===== src/rtl/genius_pkg.sv =====
// genius_pkg: shared state encoding, LFSR constants and the fixed demo sequence.
package genius_pkg;
    typedef enum logic [2:0] {IDLE, GEN, SHOW_ON, SHOW_OFF, FIN} state_t;
    localparam logic [15:0] LFSR_MASK    = 16'hB400;
    localparam logic [15:0] DEFAULT_SEED = 16'h0001;
    // entry i lives in bits [2i+1:2i]: 0,2,0,3,1,0,3,2,0,1,0,3,2,1,3,0
    localparam logic [31:0] FIXED_SEQ    = 32'h36C4_B1C8;
    function automatic logic [1:0] fixed_idx(input logic [3:0] a);
        return FIXED_SEQ[{a, 1'b0} +: 2];
    endfunction
endpackage


===== src/rtl/genius_lfsr16.sv =====
// genius_lfsr16: 16-bit right-shifting Galois LFSR with seed load; a zero seed becomes DEFAULT_SEED.
module genius_lfsr16 import genius_pkg::*; (
    input  logic        clk,
    input  logic        rst,
    input  logic        en,
    input  logic        load,
    input  logic [15:0] seed,
    output logic [15:0] state
);
    always_ff @(posedge clk)
        if (rst) state <= DEFAULT_SEED;
        else if (load) state <= (seed == '0) ? DEFAULT_SEED : seed;
        else if (en) state <= (state >> 1) ^ (state[0] ? LFSR_MASK : '0);
endmodule


===== src/rtl/genius_seq_player.sv =====
// genius_seq_player: Genius colour-sequence generator/player; define GENIUS_FIXED_SEQ_EN for the fixed 16-entry table.
module genius_seq_player import genius_pkg::*; #(
    parameter int N_COLORS = 4,
    parameter int DEPTH    = 16,
    parameter int T_ON     = 8,
    parameter int T_OFF    = 4
) (
    input  logic                     clk,
    input  logic                     rst,
    input  logic [15:0]              seed,
    input  logic                     new_game,
    input  logic                     play,
    input  logic [$clog2(DEPTH):0]   level,
    input  logic [$clog2(DEPTH)-1:0] rd_addr,
    output logic [N_COLORS-1:0]      rd_color,
    output logic [N_COLORS-1:0]      color,
    output logic                     color_valid,
    output logic                     busy,
    output logic                     done
);
    localparam int AW = $clog2(DEPTH);
    localparam int CW = $clog2(N_COLORS);
    localparam int TW = $clog2((T_ON > T_OFF ? T_ON : T_OFF) + 1);

    state_t                state, state_n;
    logic [AW-1:0]         step, step_n;
    logic [TW-1:0]         tick, tick_n;
    logic [AW:0]           lvl, lvl_n;
    logic [N_COLORS-1:0]   color_n;
    logic [CW-1:0]         rd_idx, show_idx;

`ifdef GENIUS_FIXED_SEQ_EN
    assign rd_idx   = CW'(fixed_idx(4'(rd_addr)));
    assign show_idx = CW'(fixed_idx(4'(step_n)));
`else
    logic [CW-1:0] mem [DEPTH];
    logic [AW-1:0] addr;
    logic [15:0]   lfsr;
    genius_lfsr16 u_lfsr (
        .clk  (clk),
        .rst  (rst),
        .en   (state == GEN),
        .load (state == IDLE && new_game),
        .seed (seed),
        .state(lfsr)
    );
    always_ff @(posedge clk)
        if (state == GEN) mem[addr] <= CW'(lfsr % 16'(N_COLORS));
    always_ff @(posedge clk)
        addr <= (rst || state != GEN) ? '0 : addr + 1'b1;
    assign rd_idx   = mem[rd_addr];
    assign show_idx = mem[step_n];
`endif

    always_comb begin
        state_n = state;
        step_n  = step;
        tick_n  = tick;
        lvl_n   = lvl;
        case (state)
            IDLE:
                if (new_game) begin
`ifdef GENIUS_FIXED_SEQ_EN
                    state_n = FIN;
`else
                    state_n = GEN;
`endif
                end else if (play) begin
                    lvl_n   = (level > (AW+1)'(DEPTH)) ? (AW+1)'(DEPTH) : level;
                    step_n  = '0;
                    tick_n  = '0;
                    state_n = (lvl_n == '0) ? FIN : SHOW_ON;
                end
`ifndef GENIUS_FIXED_SEQ_EN
            GEN:
                if (addr == AW'(DEPTH - 1)) state_n = FIN;
`endif
            SHOW_ON:
                if (tick == TW'(T_ON - 1)) begin
                    tick_n  = '0;
                    state_n = SHOW_OFF;
                end else tick_n = tick + 1'b1;
            SHOW_OFF:
                if (tick == TW'(T_OFF - 1)) begin
                    tick_n = '0;
                    if ({1'b0, step} == lvl - 1'b1) state_n = FIN;
                    else begin
                        step_n  = step + 1'b1;
                        state_n = SHOW_ON;
                    end
                end else tick_n = tick + 1'b1;
            default: state_n = IDLE;
        endcase
        color_n = (state_n == SHOW_ON) ? N_COLORS'(1) << show_idx : '0;
    end

    always_ff @(posedge clk)
        if (rst) begin
            state       <= IDLE;
            step        <= '0;
            tick        <= '0;
            lvl         <= '0;
            color       <= '0;
            color_valid <= 1'b0;
        end else begin
            state       <= state_n;
            step        <= step_n;
            tick        <= tick_n;
            lvl         <= lvl_n;
            color       <= color_n;
            color_valid <= |color_n;
        end

    assign busy     = state inside {GEN, SHOW_ON, SHOW_OFF};
    assign done     = state == FIN;
    assign rd_color = N_COLORS'(1) << rd_idx;
endmodule


===== config.mk =====
export PLATFORM = ihp-sg13g2
export DESIGN_NAME = genius_seq_player
export DESIGN_NICKNAME = d
export VERILOG_FILES = /design/src/rtl/genius_pkg.sv /design/src/rtl/genius_lfsr16.sv /design/src/rtl/genius_seq_player.sv
export SDC_FILE = /design/constraint.sdc
export NUM_CORES = 1
export LEC_CHECK = 0
export ABC_AREA = 1
export BUFFER_PORTS_ARGS = -buffer_cell sg13g2_buf_2
export CAP_MARGIN = 20
export CELL_PAD_IN_SITES_DETAIL_PLACEMENT = 1
export CELL_PAD_IN_SITES_GLOBAL_PLACEMENT = 1
export CORE_AREA = 18 18 154 157
export CTS_CLUSTER_SIZE = 5
export DETAILED_ROUTE_END_ITERATION = 16
export DIE_AREA = 0 0 172 175
export PLACE_DENSITY = 0.81
export SYNTH_ARGS = -nofsm -noshare
export SYNTH_HDL_FRONTEND = slang
export SYNTH_SLANG_ARGS = --single-unit

===== constraint.sdc =====
create_clock -name clk -period 2 [get_ports clk]
set_clock_uncertainty 0.05 [all_clocks]
set_input_delay 0.6 -clock clk [delete_from_list [all_inputs] [get_ports clk]]
set_output_delay 0.6 -clock clk [all_outputs]
set_load 0.01 [all_outputs]

Word level (Yosys, flattened, before mapping) --
Memory sizes are Yosys's and may differ from the RTL's. Cells that the tools add are included.
Word-level totals: flip-flop bits (word level) 41, RAM bits 32, input bits 29, logic and storage cells 67, memories kept 1
Memories:
- mem | depth 16, width 2, rd ports 2, clocked after memory_dff 0, wr ports 1, line genius_seq_player.sv:36 | logic [CW-1:0] mem [DEPTH];
Cells by class: add/sub/neg operators 4, order comparisons 1, equal/unequal tests 12, shifts and indexed selects 2, multiplexer cells 26, bitwise gates (word level) 2, reductions and logical operators 11
Operator list (number):
- 16-bit two-way mux | 4
- 4-bit two-way mux | 9
- 3-bit two-way mux | 7
- 16-bit zero test | 1
- 15-bit by 16-bit bitwise XOR with 16-bit output | 1
- 4-bit by 1-bit adder with 4-bit output (second input constant) | 3
- 3-bit one-hot mux with 4 select lines | 1
- 4-bit one-hot mux with 3 select lines | 1
- 3-bit by 2-bit equality test with 1-bit output (second input constant) | 3
- 4-bit one-hot mux with 2 select lines | 1
- 1-bit by 2-bit << shifter with 4-bit output (first input constant) | 2
- 3-bit AND reduction | 2
- 3-bit nonzero test | 2
- 4-bit by 5-bit equality test with 1-bit output | 1
- 5-bit greater-than comparator (second input constant) | 1
- 5-bit zero test | 1
- 5-bit two-way mux | 1
- 5-bit by 1-bit subtractor with 5-bit output (second input constant) | 1
- 4-bit by 2-bit equality test with 1-bit output (second input constant) | 1
- 4-bit by 3-bit equality test with 1-bit output (second input constant) | 1
- 4-bit equality test (second input constant) | 1
- 2-bit != test (second input constant) | 2
- 4-bit OR reduction | 1
- 3-bit by 1-bit equality test with 1-bit output (second input constant) | 1
- other kinds (8) | 9

Logic depth before layout (Yosys ltp) --
Gate-level depths: netlist of the first run.
depth after elaboration 10, depth in mapped cells 19, mapped depth without buffers 18

By module --
A second synthesis of the first run with hierarchy kept.
Second synthesis, totals: cells, all modules 552, area total of the unflattened synthesis 7580.1 um^2
By module, submodules not included:
- genius_seq_player | times used 1, cells an instance 452, area an instance 6007.3 um^2
- genius_lfsr16 | times used 1, cells an instance 100, area an instance 1572.7 um^2

Worst setup path before layout of the first run --
OpenSTA, ideal clock, no wires.
kind input to output, start input rd_addr[2], end output rd_color[0], data arrival time 1.359 ns, setup slack -0.009 ns, cell stages on the path 8, buffers on the path 2, cell sequence buf_1 buf_1 a21oi_1 o21ai_1 nand3_1 nand3_1 nand2_1 nor2_1
On the way: cells in the longest elaborated chain, start to end 2
RTL lines:
- start, declared | line genius_seq_player.sv:14 | input logic [$clog2(DEPTH)-1:0] rd_addr,
- memory 16 x 2 bit
- 1-bit by 2-bit << shifter with 4-bit output | line genius_seq_player.sv:116 | assign rd_color = N_COLORS'(1) << rd_idx;
- end, declared | line genius_seq_player.sv:15 | output logic [N_COLORS-1:0] rd_color,
Every way passes these cells.

Final worst setup path of the first run --
start input rd_addr[0], end output rd_color[3]
Same word-level chain as after synthesis.

==> flow_metrics.tcl, run 1 <==
set metrics [dict create \
    timing.rr.end "color[0]$_SDFF_PP0_" \
    syn_avg_cell_area_um2 14.1 \
    clock_latency_ns 0.34 \
    drt_iter0_drc 312 \
    die_h_um 175 \
    place_area_um2 8600 \
    synth-xor-area-share_pct 1.14 \
    layout-drive-gt1-share_pct 18.0 \
    antenna_found_initial 0 \
    endpoint_kind "primary output" \
    tapCellCount 0 \
    drtPass1Iterations 4 \
    startpoint "rd_addr[0]" \
    synth_mux_area_share_pct 0 \
    yosysWarnings 1 \
    hold_viol_final 0 \
    place_congestion 0.451 \
    grt_pass1_wl_mm 28.0 \
    period_share_pct 102 \
    worstHoldPathType "reg -> reg" \
    worstSetupStartpointType "primary input" \
    drv_cap 0 \
    tightest_slew_ns 0.282 \
    cts-buffers-inserted 17 \
    stdcell_count 701 \
    cts_max_level 4 \
    hold_buffers 0 \
    viasPerCell 5.79 \
    crit_type "in -> out" \
    synth_simple_gate_area_share_pct 29.6 \
    holdPathEnd "mem[3][0]$_DFFE_PP_" \
    wl_mm 17.5 \
    peakVddDrop_v 0.0134 \
    ys_seq_elements 73 \
    cts_buffer_depth 2 \
    synth_top_area_share_pct 46.9 \
    p_leak_nw 536 \
    final_core_util_pct 50.8 \
    synthTopCellsByArea "dfrbpq_1 47%, nand2_1 8.0%, nand3_1 6.7%, o21ai_1 6.4%, nor2_1 5.3%" \
    syn_to_final_growth_pct 22.5 \
    clock.fmax_mhz 488 \
    syn_area_um2 7630 \
    core_um2 18400 \
    finalWorstSetupSlack_ns -0.0499 \
    overflow 0 \
    rr_worst_depth 16 \
    rsz0062_at_grt "yes" \
    num_rows 36 \
    final_common_cell "nand2_1" \
    ys.flop_type "dfrbpq_1" \
    fanout_violations 1 \
    hp-start "mem[3][0]$_DFFE_PP_" \
    reg2reg_slack_ns 0.17 \
    start_util_pct 41.4 \
    setup_violations 4 \
    port_buffers 39 \
    grt_max_degree 17 \
    p_total_mw 4.13 \
    post-dp-hpwl_mm 13.5 \
    synth_comb_area_leader "simple AND/OR/NAND/NOR gates" \
    report.final.slew_viol_count 0 \
    cp_max_fo 3 \
    status "finished with violations" \
    drc_errors 0 \
    grt_pass1_vias 4257 \
    final_cell_area_um2 9350 \
    dp.cells 669 \
    via_count 4062 \
    layout_common_cells "82 x nand2_1, 73 x tiehi, 69 x dfrbpq_1, 59 x inv_1, 56 x nand3_1" \
    fin_nets 725 \
    violations "fanout limit, setup timing" \
    powerDensity_nw_per_um2 442 \
    diodes 0 \
    reg2reg_from "step[1]$_SDFF_PP0_" \
    synthCells 540 \
    cp.required_ns 1.35 \
    cp.arrival_ns 1.40 \
    wire_per_inst_um 25.0 \
    io_pins 40 \
    yosysSeqAreaShare_pct 46.9 \
    yosys.area.top_type "dfrbpq_1" \
    cts_tree "done" \
    die_area_um2 30100 \
    period_needed_ns 2.05 \
    fp.dieW_um 172 \
    clkSinkCount 73 \
    root_buffer "buf_4" \
    slew-limit-headroom_pct 88.8 \
    min_path_cells 2 \
    postRouteAntennaNets 0 \
    grt_usage_pct 8.13 \
    synth_compound_area_share_pct 13.8 \
    yosysUniqueCellTypes 32 \
    clk_pin_slew_ns 0.03 \
]
[routing by layer]
metal / GRT usage (%) / up-vias / wire [um]
Metal3: 11.0 / 88 / 6650
Metal4: 0.501 / 3 / 693
Metal2: 22.1 / 1879 / 10200
Metal5: 0 / - / 33
Metal1: - / 2092 / -
[sequential cells by signal, summed over array words and instances (netlist names)]
register and cells:
state 3, u_lfsr.state 16, step 4, mem 32
color 4, lvl 5, addr 4, tick 4
color_valid 1
[cell usage after synthesis (all sizes together) (3+ instances only)]
cell	instances
nand2	90
inv	63
nand2b	15
nand4	3
nor2b	10
buf	25
a22oi	9
nor3	17
nor2	67
nor4	5
nand3	56
xnor2	4
a21oi	29
o21ai	54
a221oi	11
dfrbpq	73
[worst max-delay path by stage]
| stage | to | slack [ns] | depth (start not counted) |
|---|---|---|---|
| after CTS | rd_color[1] | 0.008 | 11 |
| after global placement | rd_color[1] | -0.09 | 11 |
| after floorplan | rd_color[0] | 0.04 | 8 |
| after global routing | rd_color[2] | -0.14 | 11 |
| final | rd_color[3] | -0.05 | 11 |
| after detailed placement | rd_color[1] | -0.19 | 11 |
[power by group]
part           internal, mW  switching (mW)
clock                 0.613           0.421
sequential             2.22          0.0875
combinational         0.286           0.503
[cells by family (layout without fill, tap and decap cells)]
family,Yosys count,in the layout
DFF,73,73
buffers and inverters,88,177
and+or+nand+nor,268,268
other,1,73
xor gates and xnor gates,6,6
AOI/OAI and AO/OA,104,104
[critical path, cell delays in order]
cell and delay, ns:
buf_8 0.05, inv_4 0.03, buf_2 0.09, a21oi_1 0.08, o21ai_1 0.06, nand3_1 0.06, nand3_1 0.13, nand2_2 0.08
inv_2 0.06, nor2_2 0.07, buf_2 0.10
[stage by stage]
step | hold WS [ns] | TNS [ns] | setup WS [ns]
2_1_floorplan | 0.218 | 0 | 0.0436
3_3_place_gp | 0.228 | -0.334 | -0.0881
3_5_place_dp | 0.235 | -0.970 | -0.194
4_1_cts | 0.247 | 0 | 0.00846
5_1_grt | 0.262 | -0.592 | -0.142
6_report | 0.242 | -0.185 | -0.0499
[cell type report]
class                           instances  area (um2)
Inverter                               63         385
Tie cell                               73         530
Clock inverter                          7        38.1
Multi-Input combinational cell        378        3440
Fill cell                            1345        9070
Clock buffer                           17         392
Sequential cell                        73        3580
Timing Repair Buffer                   90         982
[repair_timing]
item | 4_1_cts | 5_1_grt
gates resized for setup | 30 | 13
setup endpoints to repair | 8 | 8
setup buffers | 4 | 5
pin swaps | 8 | 7
Note: power is estimated with default switching activity, not from simulation.
==> inputs of run 2 (changes only) <==
- ABC_AREA: 1 -> default
- CORE_AREA: 18 18 154 157 -> 18 18 157 160
- DIE_AREA: 0 0 172 175 -> 0 0 175 178
==> run 2 against run 1 <==
Compared with the run above:
- the run ends with fanout limit unresolved
- fmax grew 3.4%
- routed wire length rose by 6.3%
- combinational power decreased by 56%
- global-route usage up 0.11 points
- synthesized cell count fell by 4.4%
- via count grew 5.4%
- utilization is 2.4 points higher
- critical endpoint is now rd_color[1]
- highest routed layer is now Metal4
==> flow_metrics.tcl, run 2 <==
set metrics [dict create \
    metal3_usage_pct 11.3 \
    yosysWarnings 1 \
    clock_latency_ns 0.30 \
    antenna_found_initial 0 \
    rr_worst_depth 15 \
    report.final.slew_viol_count 0 \
    hold_buffers 0 \
    core_um2 19400 \
    rsz0062_at_grt "yes" \
    wire_per_inst_um 27.0 \
    synthCells 516 \
    endpoint_kind "primary output" \
    hold_viol_final 0 \
    place_area_um2 9330 \
    yosys.area.top_type "dfrbpq_1" \
    via_count 4281 \
    die_h_um 178 \
    num-fill-cells 1330 \
    reg_top3 "mem: 32 flops, u_lfsr.state: 16 flops, lvl: 5 flops" \
    overflow 0 \
    post-dp-hpwl_mm 14.3 \
    fp.dieW_um 175 \
    synthTopCellsByArea "dfrbpq_1 43%, mux2_1 7.9%, nand2_1 4.8%, a21oi_1 4.8%, mux4_1 4.6%" \
    powerDensity_nw_per_um2 406 \
    synth_most_common_cell "dfrbpq_1" \
    crit_type "in -> out" \
    drtPass1Iterations 4 \
    violations "fanout limit" \
    reg2reg_slack_ns 0.03 \
    metal4_usage_pct 0.460 \
    cp_max_fo 8 \
    min_path_cells 2 \
    timing.rr.end "color[0]$_SDFF_PP0_" \
    synth_common_cells "73 x dfrbpq_1, 55 x nand2_1, 45 x nor2_1" \
    top_usage_layer "Metal2" \
    metal2_usage_pct 22.7 \
    io_pins 40 \
    fanout_violations 1 \
    postRouteAntennaNets 0 \
    start_util_pct 42.7 \
    peakVddDrop_v 0.00866 \
    worstHoldPathType "reg -> reg" \
    slew-limit-headroom_pct 86.0 \
    ys_seq_elements 73 \
    place_congestion 0.522 \
    holdPathEnd "u_lfsr.state[8]$_SDFFE_PP0P_" \
    finalWorstSetupSlack_ns 0.0176 \
    reg2reg_from "lvl[3]$_SDFFE_PP0P_" \
    place_ws_ns -0.156 \
    drt_iter0_drc 278 \
    grt_max_degree 17 \
    yosysSeqAreaShare_pct 43.2 \
    cts_max_level 4 \
    cts-buffers-inserted 17 \
    status "finished with violations" \
    syn_avg_cell_area_um2 16.1 \
    period_needed_ns 1.98 \
    syn_to_final_growth_pct 24.4 \
    layout_common_cells "73 x tiehi, 72 x buf_1, 67 x dfrbpq_1, 53 x nand2_1" \
    tapCellCount 0 \
    clock.fmax_mhz 504 \
    final_common_cell "tiehi" \
    cts_buffer_depth 2 \
    period_share_pct 99.1 \
    cp.required_ns 1.35 \
    final_core_util_pct 53.1 \
    num_rows 37 \
    port_buffers 39 \
    setup_violations 0 \
    setup_tns_ns 0 \
    top_register "mem" \
    grt_pass1_wl_mm 29.4 \
    fin_nets 713 \
    grt_usage_pct 8.24 \
    layout-drive-gt1-share_pct 12.3 \
    die_area_um2 31200 \
    tightest_slew_ns 0.351 \
    largest_register_ffs 32 \
    viasPerCell 6.21 \
    yosysUniqueCellTypes 32 \
    hp-start "u_lfsr.state[8]$_SDFFE_PP0P_" \
    diodes 0 \
    p_leak_nw 553 \
    cts_tree "done" \
    syn_area_um2 8290 \
    wl_mm 18.6 \
    root_buffer "buf_8" \
    final_cell_area_um2 10300 \
    cp.arrival_ns 1.33 \
    drv_cap 0 \
    drc_errors 0 \
    clk_pin_slew_ns 0.03 \
    worstSetupStartpointType "primary input" \
    ys.flop_type "dfrbpq_1" \
    clkSinkCount 73 \
    grt_pass1_vias 4409 \
    synth_top_area_share_pct 43.2 \
]
[run 2: changes by cell type after synthesis, sizes merged, moves of 7 or more]
cell and change:
nand3 -36, nand2 -35, nand4 +7, buf +20, inv -39, mux4 +10
mux2 +36, a21oi +15, o21ai -26, nand3b +8, nor4 +12, nor2 -22
a22oi +7
[run 2: cell families after synthesis]
family / Yosys count / share of synthesized area, %
buffers and inverters: 69 / 6.50
muxes: 46 / 12.5
DFF: 73 / 43.2
and+or+nand+nor: 213 / 23.3
xor gates and xnor gates: 11 / 1.93
other: 1 / 0.0876
AOI/OAI and AO/OA: 103 / 12.5
[run 2: what timing repair did]
item	4_1_cts	5_1_grt
gates resized for setup	8	11
pin swaps	7	12
setup endpoints to repair	8	9
setup buffers	9	10
endpoints found under the hold margin	0	0
[run 2: report_power, final]
part | internal (mW) | switching (mW)
clock network | 1.21 | 0.518
registers | 2.08 | 0.0410
logic | 0.159 | 0.187
[run 2: critical path: stages]
cell and delay (ns):
buf_16 0.07, mux4_1 0.24, mux4_1 0.25, nor2b_1 0.09, buf_2 0.09
[run 2: layout make-up]
cell class,count,area (um2),area share [%]
Clock buffer,17,749,7.27
Clock inverter,7,38.1,0.370
Inverter,24,131,1.27
Multi-Input combinational cell,373,4210,40.8
Sequential cell,73,3590,34.8
Tie cell,73,530,5.14
Timing Repair Buffer,122,1060,10.3
[run 2: layer usage]
layer	share of wire (%)	routed length (um)
Metal5	0	0
Metal4	4.3	804
Metal3	39	7330
Metal2	56	10500
[run 2: worst max path at each step]
stage                               end                start  cells after the start  slack [ns]
global route        color[0]$_SDFF_PP0_  lvl[3]$_SDFFE_PP0P_                     15       -0.12
floorplan                   rd_color[0]           rd_addr[2]                      4        0.06
finish                      rd_color[1]           rd_addr[2]                      5        0.02
global placement    color[3]$_SDFF_PP0_             new_game                     11       -0.15
CTS                 color[1]$_SDFF_PP0_  lvl[0]$_SDFFE_PP0P_                     12       0.002
detailed placement  color[1]$_SDFF_PP0_             new_game                     11       -0.16
[run 2: metrics by stage]
| stage | hold WS, ns | power (mW) | std cells |
|---|---|---|---|
| after floorplan | 0.228 | 2.35 | 588 |
| after global placement | 0.237 | 2.45 | 648 |
| after detailed placement | 0.247 | 2.47 | 648 |
| after CTS | 0.254 | 4.20 | 680 |
| after global routing | 0.269 | 4.31 | 689 |
| final | 0.250 | 4.19 | 689 |
==> inputs of run 3 (changes only) <==
- CORE_AREA: 18 18 157 160 -> 18 18 155 158
- CTS_BUF_LIST: default -> sg13g2_buf_4 sg13g2_buf_8
- DIE_AREA: 0 0 175 178 -> 0 0 173 176
- MAX_ROUTING_LAYER: default -> Metal4
- PLACE_DENSITY: 0.81 -> 0.83
==> run 3 against run 2 <==
Compared with the run above:
- die area is 2.3% lower
- the run still ends with fanout limit unresolved
- largest cell class unchanged
- via count is 0.12% higher
- sequential power hardly changed
- flip-flop and latch count stayed put
- largest power group unchanged
- routed wire length is 3.5% higher
- non-clock buffer count is 9 lower
- combinational power is 1% lower
- final cell count is 1.3% lower
==> flow_metrics.tcl, run 3 (synthesis results as in run 2) <==
set metrics [dict create \
    status "finished with violations" \
    violations "fanout limit" \
    die_h_um 176 \
    fanout_violations 1 \
    wl_metal4_um 878 \
    num_rows 36 \
    wl_mm 19.3 \
    metal2_length_mm 11.1 \
    cp.required_ns 2.17 \
    multi_input_comb_area_um2 4250 \
    cts_buffer_depth 2 \
    largest_register_ffs 32 \
    seq_area_um2 3590 \
    clock_latency_ns 0.34 \
    postRouteAntennaNets 0 \
    clock.fmax_mhz 505 \
    p_leak_nw 507 \
    grt_pass1_vias 4345 \
    drt_iter0_drc 226 \
    reg2reg_slack_ns 0.02 \
    final_common_cell "tiehi" \
    setup_tns_ns 0 \
    worstSetupStartpointType "register" \
    core_um2 18600 \
    period_needed_ns 1.98 \
    start_util_pct 44.7 \
    crit_path_frequent_cell "a21oi_1" \
    setup_violations 0 \
    cp_slowest_cell "dfrbpq_2" \
    endpoint_kind "register" \
    grt_usage_pct 11.5 \
    cp_max_fo 7 \
    grt_pass1_wl_mm 28.9 \
    reg2reg_from "step[1]$_SDFF_PP0_" \
    die_area_um2 30400 \
    cp.arrival_ns 2.15 \
    port_buffers 39 \
    io_pins 40 \
    worstHoldPathType "reg -> reg" \
    startpoint "step[1]$_SDFF_PP0_" \
    place_congestion 0.644 \
    wire_per_inst_um 28.4 \
    tightest_slew_ns 0.372 \
    path_cells "nor2b_2, o21ai_1, a21oi_1, a21oi_1, buf_8, buf_2, a21oi_1, nor4_2, or3_1, nand4_1, nand2b_1, nor2_1" \
    overflow 0 \
    rsz0062_at_grt "yes" \
    reg_top3 "mem: 32 flops, u_lfsr.state: 16 flops, lvl: 5 flops" \
    peakVddDrop_v 0.00464 \
    period_share_pct 99.0 \
    tapCellCount 0 \
    post-dp-hpwl_mm 14.4 \
    crit_type "reg -> reg" \
    final_core_util_pct 53.8 \
    cts_max_level 4 \
    viasPerCell 6.30 \
    hold_viol_final 0 \
    via_count 4286 \
    antenna_found_initial 0 \
    drc_errors 0 \
    cts_tree "done" \
    layout_common_cells "73 x tiehi, 66 x dfrbpq_1, 60 x buf_1, 54 x nand2_1, 46 x buf_2" \
    syn_to_final_growth_pct 20.5 \
    fp.dieW_um 173 \
    cts-buffers-inserted 17 \
    clkSinkCount 73 \
    rr_worst_depth 12 \
    slew-limit-headroom_pct 85.2 \
    drv_cap 0 \
    max_stage_delay_ns 0.21 \
    fin_nets 704 \
    dr_wl_metal3_mm 7.32 \
    num-fill-cells 1313 \
    top_register "mem" \
    p_total_mw 3.49 \
    clk_pin_slew_ns 0.03 \
    grt_max_degree 17 \
    crit_end "color[0]$_SDFF_PP0_" \
    drtPass1Iterations 6 \
    powerDensity_nw_per_um2 350 \
    root_buffer "buf_4" \
    report.final.slew_viol_count 0 \
    diodes 0 \
    layout-drive-gt1-share_pct 13.8 \
    timing.rr.end "color[0]$_SDFF_PP0_" \
]
[run 3: cell count changes in the layout (fill, tap and decap cells not counted), moves of 3 or more]
| cell | delta |
|---|---|
| buf_16 | -14 |
| buf_8 | +14 |
| buf_1 | -12 |
| buf_2 | +3 |
| nor4_1 | -3 |
| nor4_2 | +3 |
[run 3: worst max-delay path: cells and delay by family, from the launching register on]
family	cells	cell delay [ns]
and+or+nand+nor	6	0.78
AOI/OAI and AO/OA	4	0.59
buffers and inverters	2	0.23
DFF	1	0.21
[run 3: metal layers]
| layer | track usage, % | part of all wire (%) |
|---|---|---|
| Metal5 | - | 0 |
| Metal4 | 0.554 | 4.6 |
| Metal3 | 11.3 | 38 |
| Metal2 | 22.8 | 58 |
[run 3: where the power goes]
| group | switching, mW | internal [mW] |
|---|---|---|
| registers | 0.0425 | 2.07 |
| logic | 0.188 | 0.153 |
| clock network | 0.422 | 0.614 |
[run 3: cell type report]
cell class | instances | share of cell area (%)
clock buffer | 17 | 3.93
clock inverter | 7 | 0.382
inverter | 24 | 1.31
multi-input combinational | 373 | 42.6
sequential | 73 | 35.9
tie | 73 | 5.31
timing repair buffer | 113 | 10.6
[run 3: timing repair]
| item | in CTS | in global routing |
|---|---|---|
| endpoints found under the setup margin | 8 | 8 |
| setup buffers | 1 | 9 |
| resized for setup | 4 | 29 |
| hold endpoints to repair | 0 | 0 |
| pin swaps | 2 | 16 |
| hold buffers | 0 | 0 |
[run 3: worst min-delay path by stage]
stage,startpoint,endpoint,slack [ns],depth (start not counted)
2_1_floorplan,u_lfsr.state[2]$_SDFFE_PP0P_,u_lfsr.state[2]$_SDFFE_PP0P_,0.23,2
3_3_place_gp,u_lfsr.state[7]$_SDFFE_PP0P_,u_lfsr.state[7]$_SDFFE_PP0P_,0.24,2
3_5_place_dp,u_lfsr.state[12]$_SDFFE_PP0P_,u_lfsr.state[12]$_SDFFE_PP0P_,0.24,2
4_1_cts,u_lfsr.state[12]$_SDFFE_PP0P_,u_lfsr.state[12]$_SDFFE_PP0P_,0.25,2
5_1_grt,u_lfsr.state[9]$_SDFFE_PP0P_,u_lfsr.state[9]$_SDFFE_PP0P_,0.27,2
6_report,u_lfsr.state[12]$_SDFFE_PP0P_,u_lfsr.state[12]$_SDFFE_PP0P_,0.25,2
[run 3: per-stage QoR]
step / setup slack [ns] / cell area, um2 / hold slack [ns] / cells
after detailed placement: -0.162 / 9310 / 0.242 / 647
after floorplan: 0.0634 / 8820 / 0.228 / 588
final: 0.0204 / 9980 / 0.253 / 680
after CTS: 0.00157 / 9740 / 0.251 / 671
after global routing: -0.101 / 9980 / 0.272 / 680
after global placement: -0.120 / 9310 / 0.239 / 647
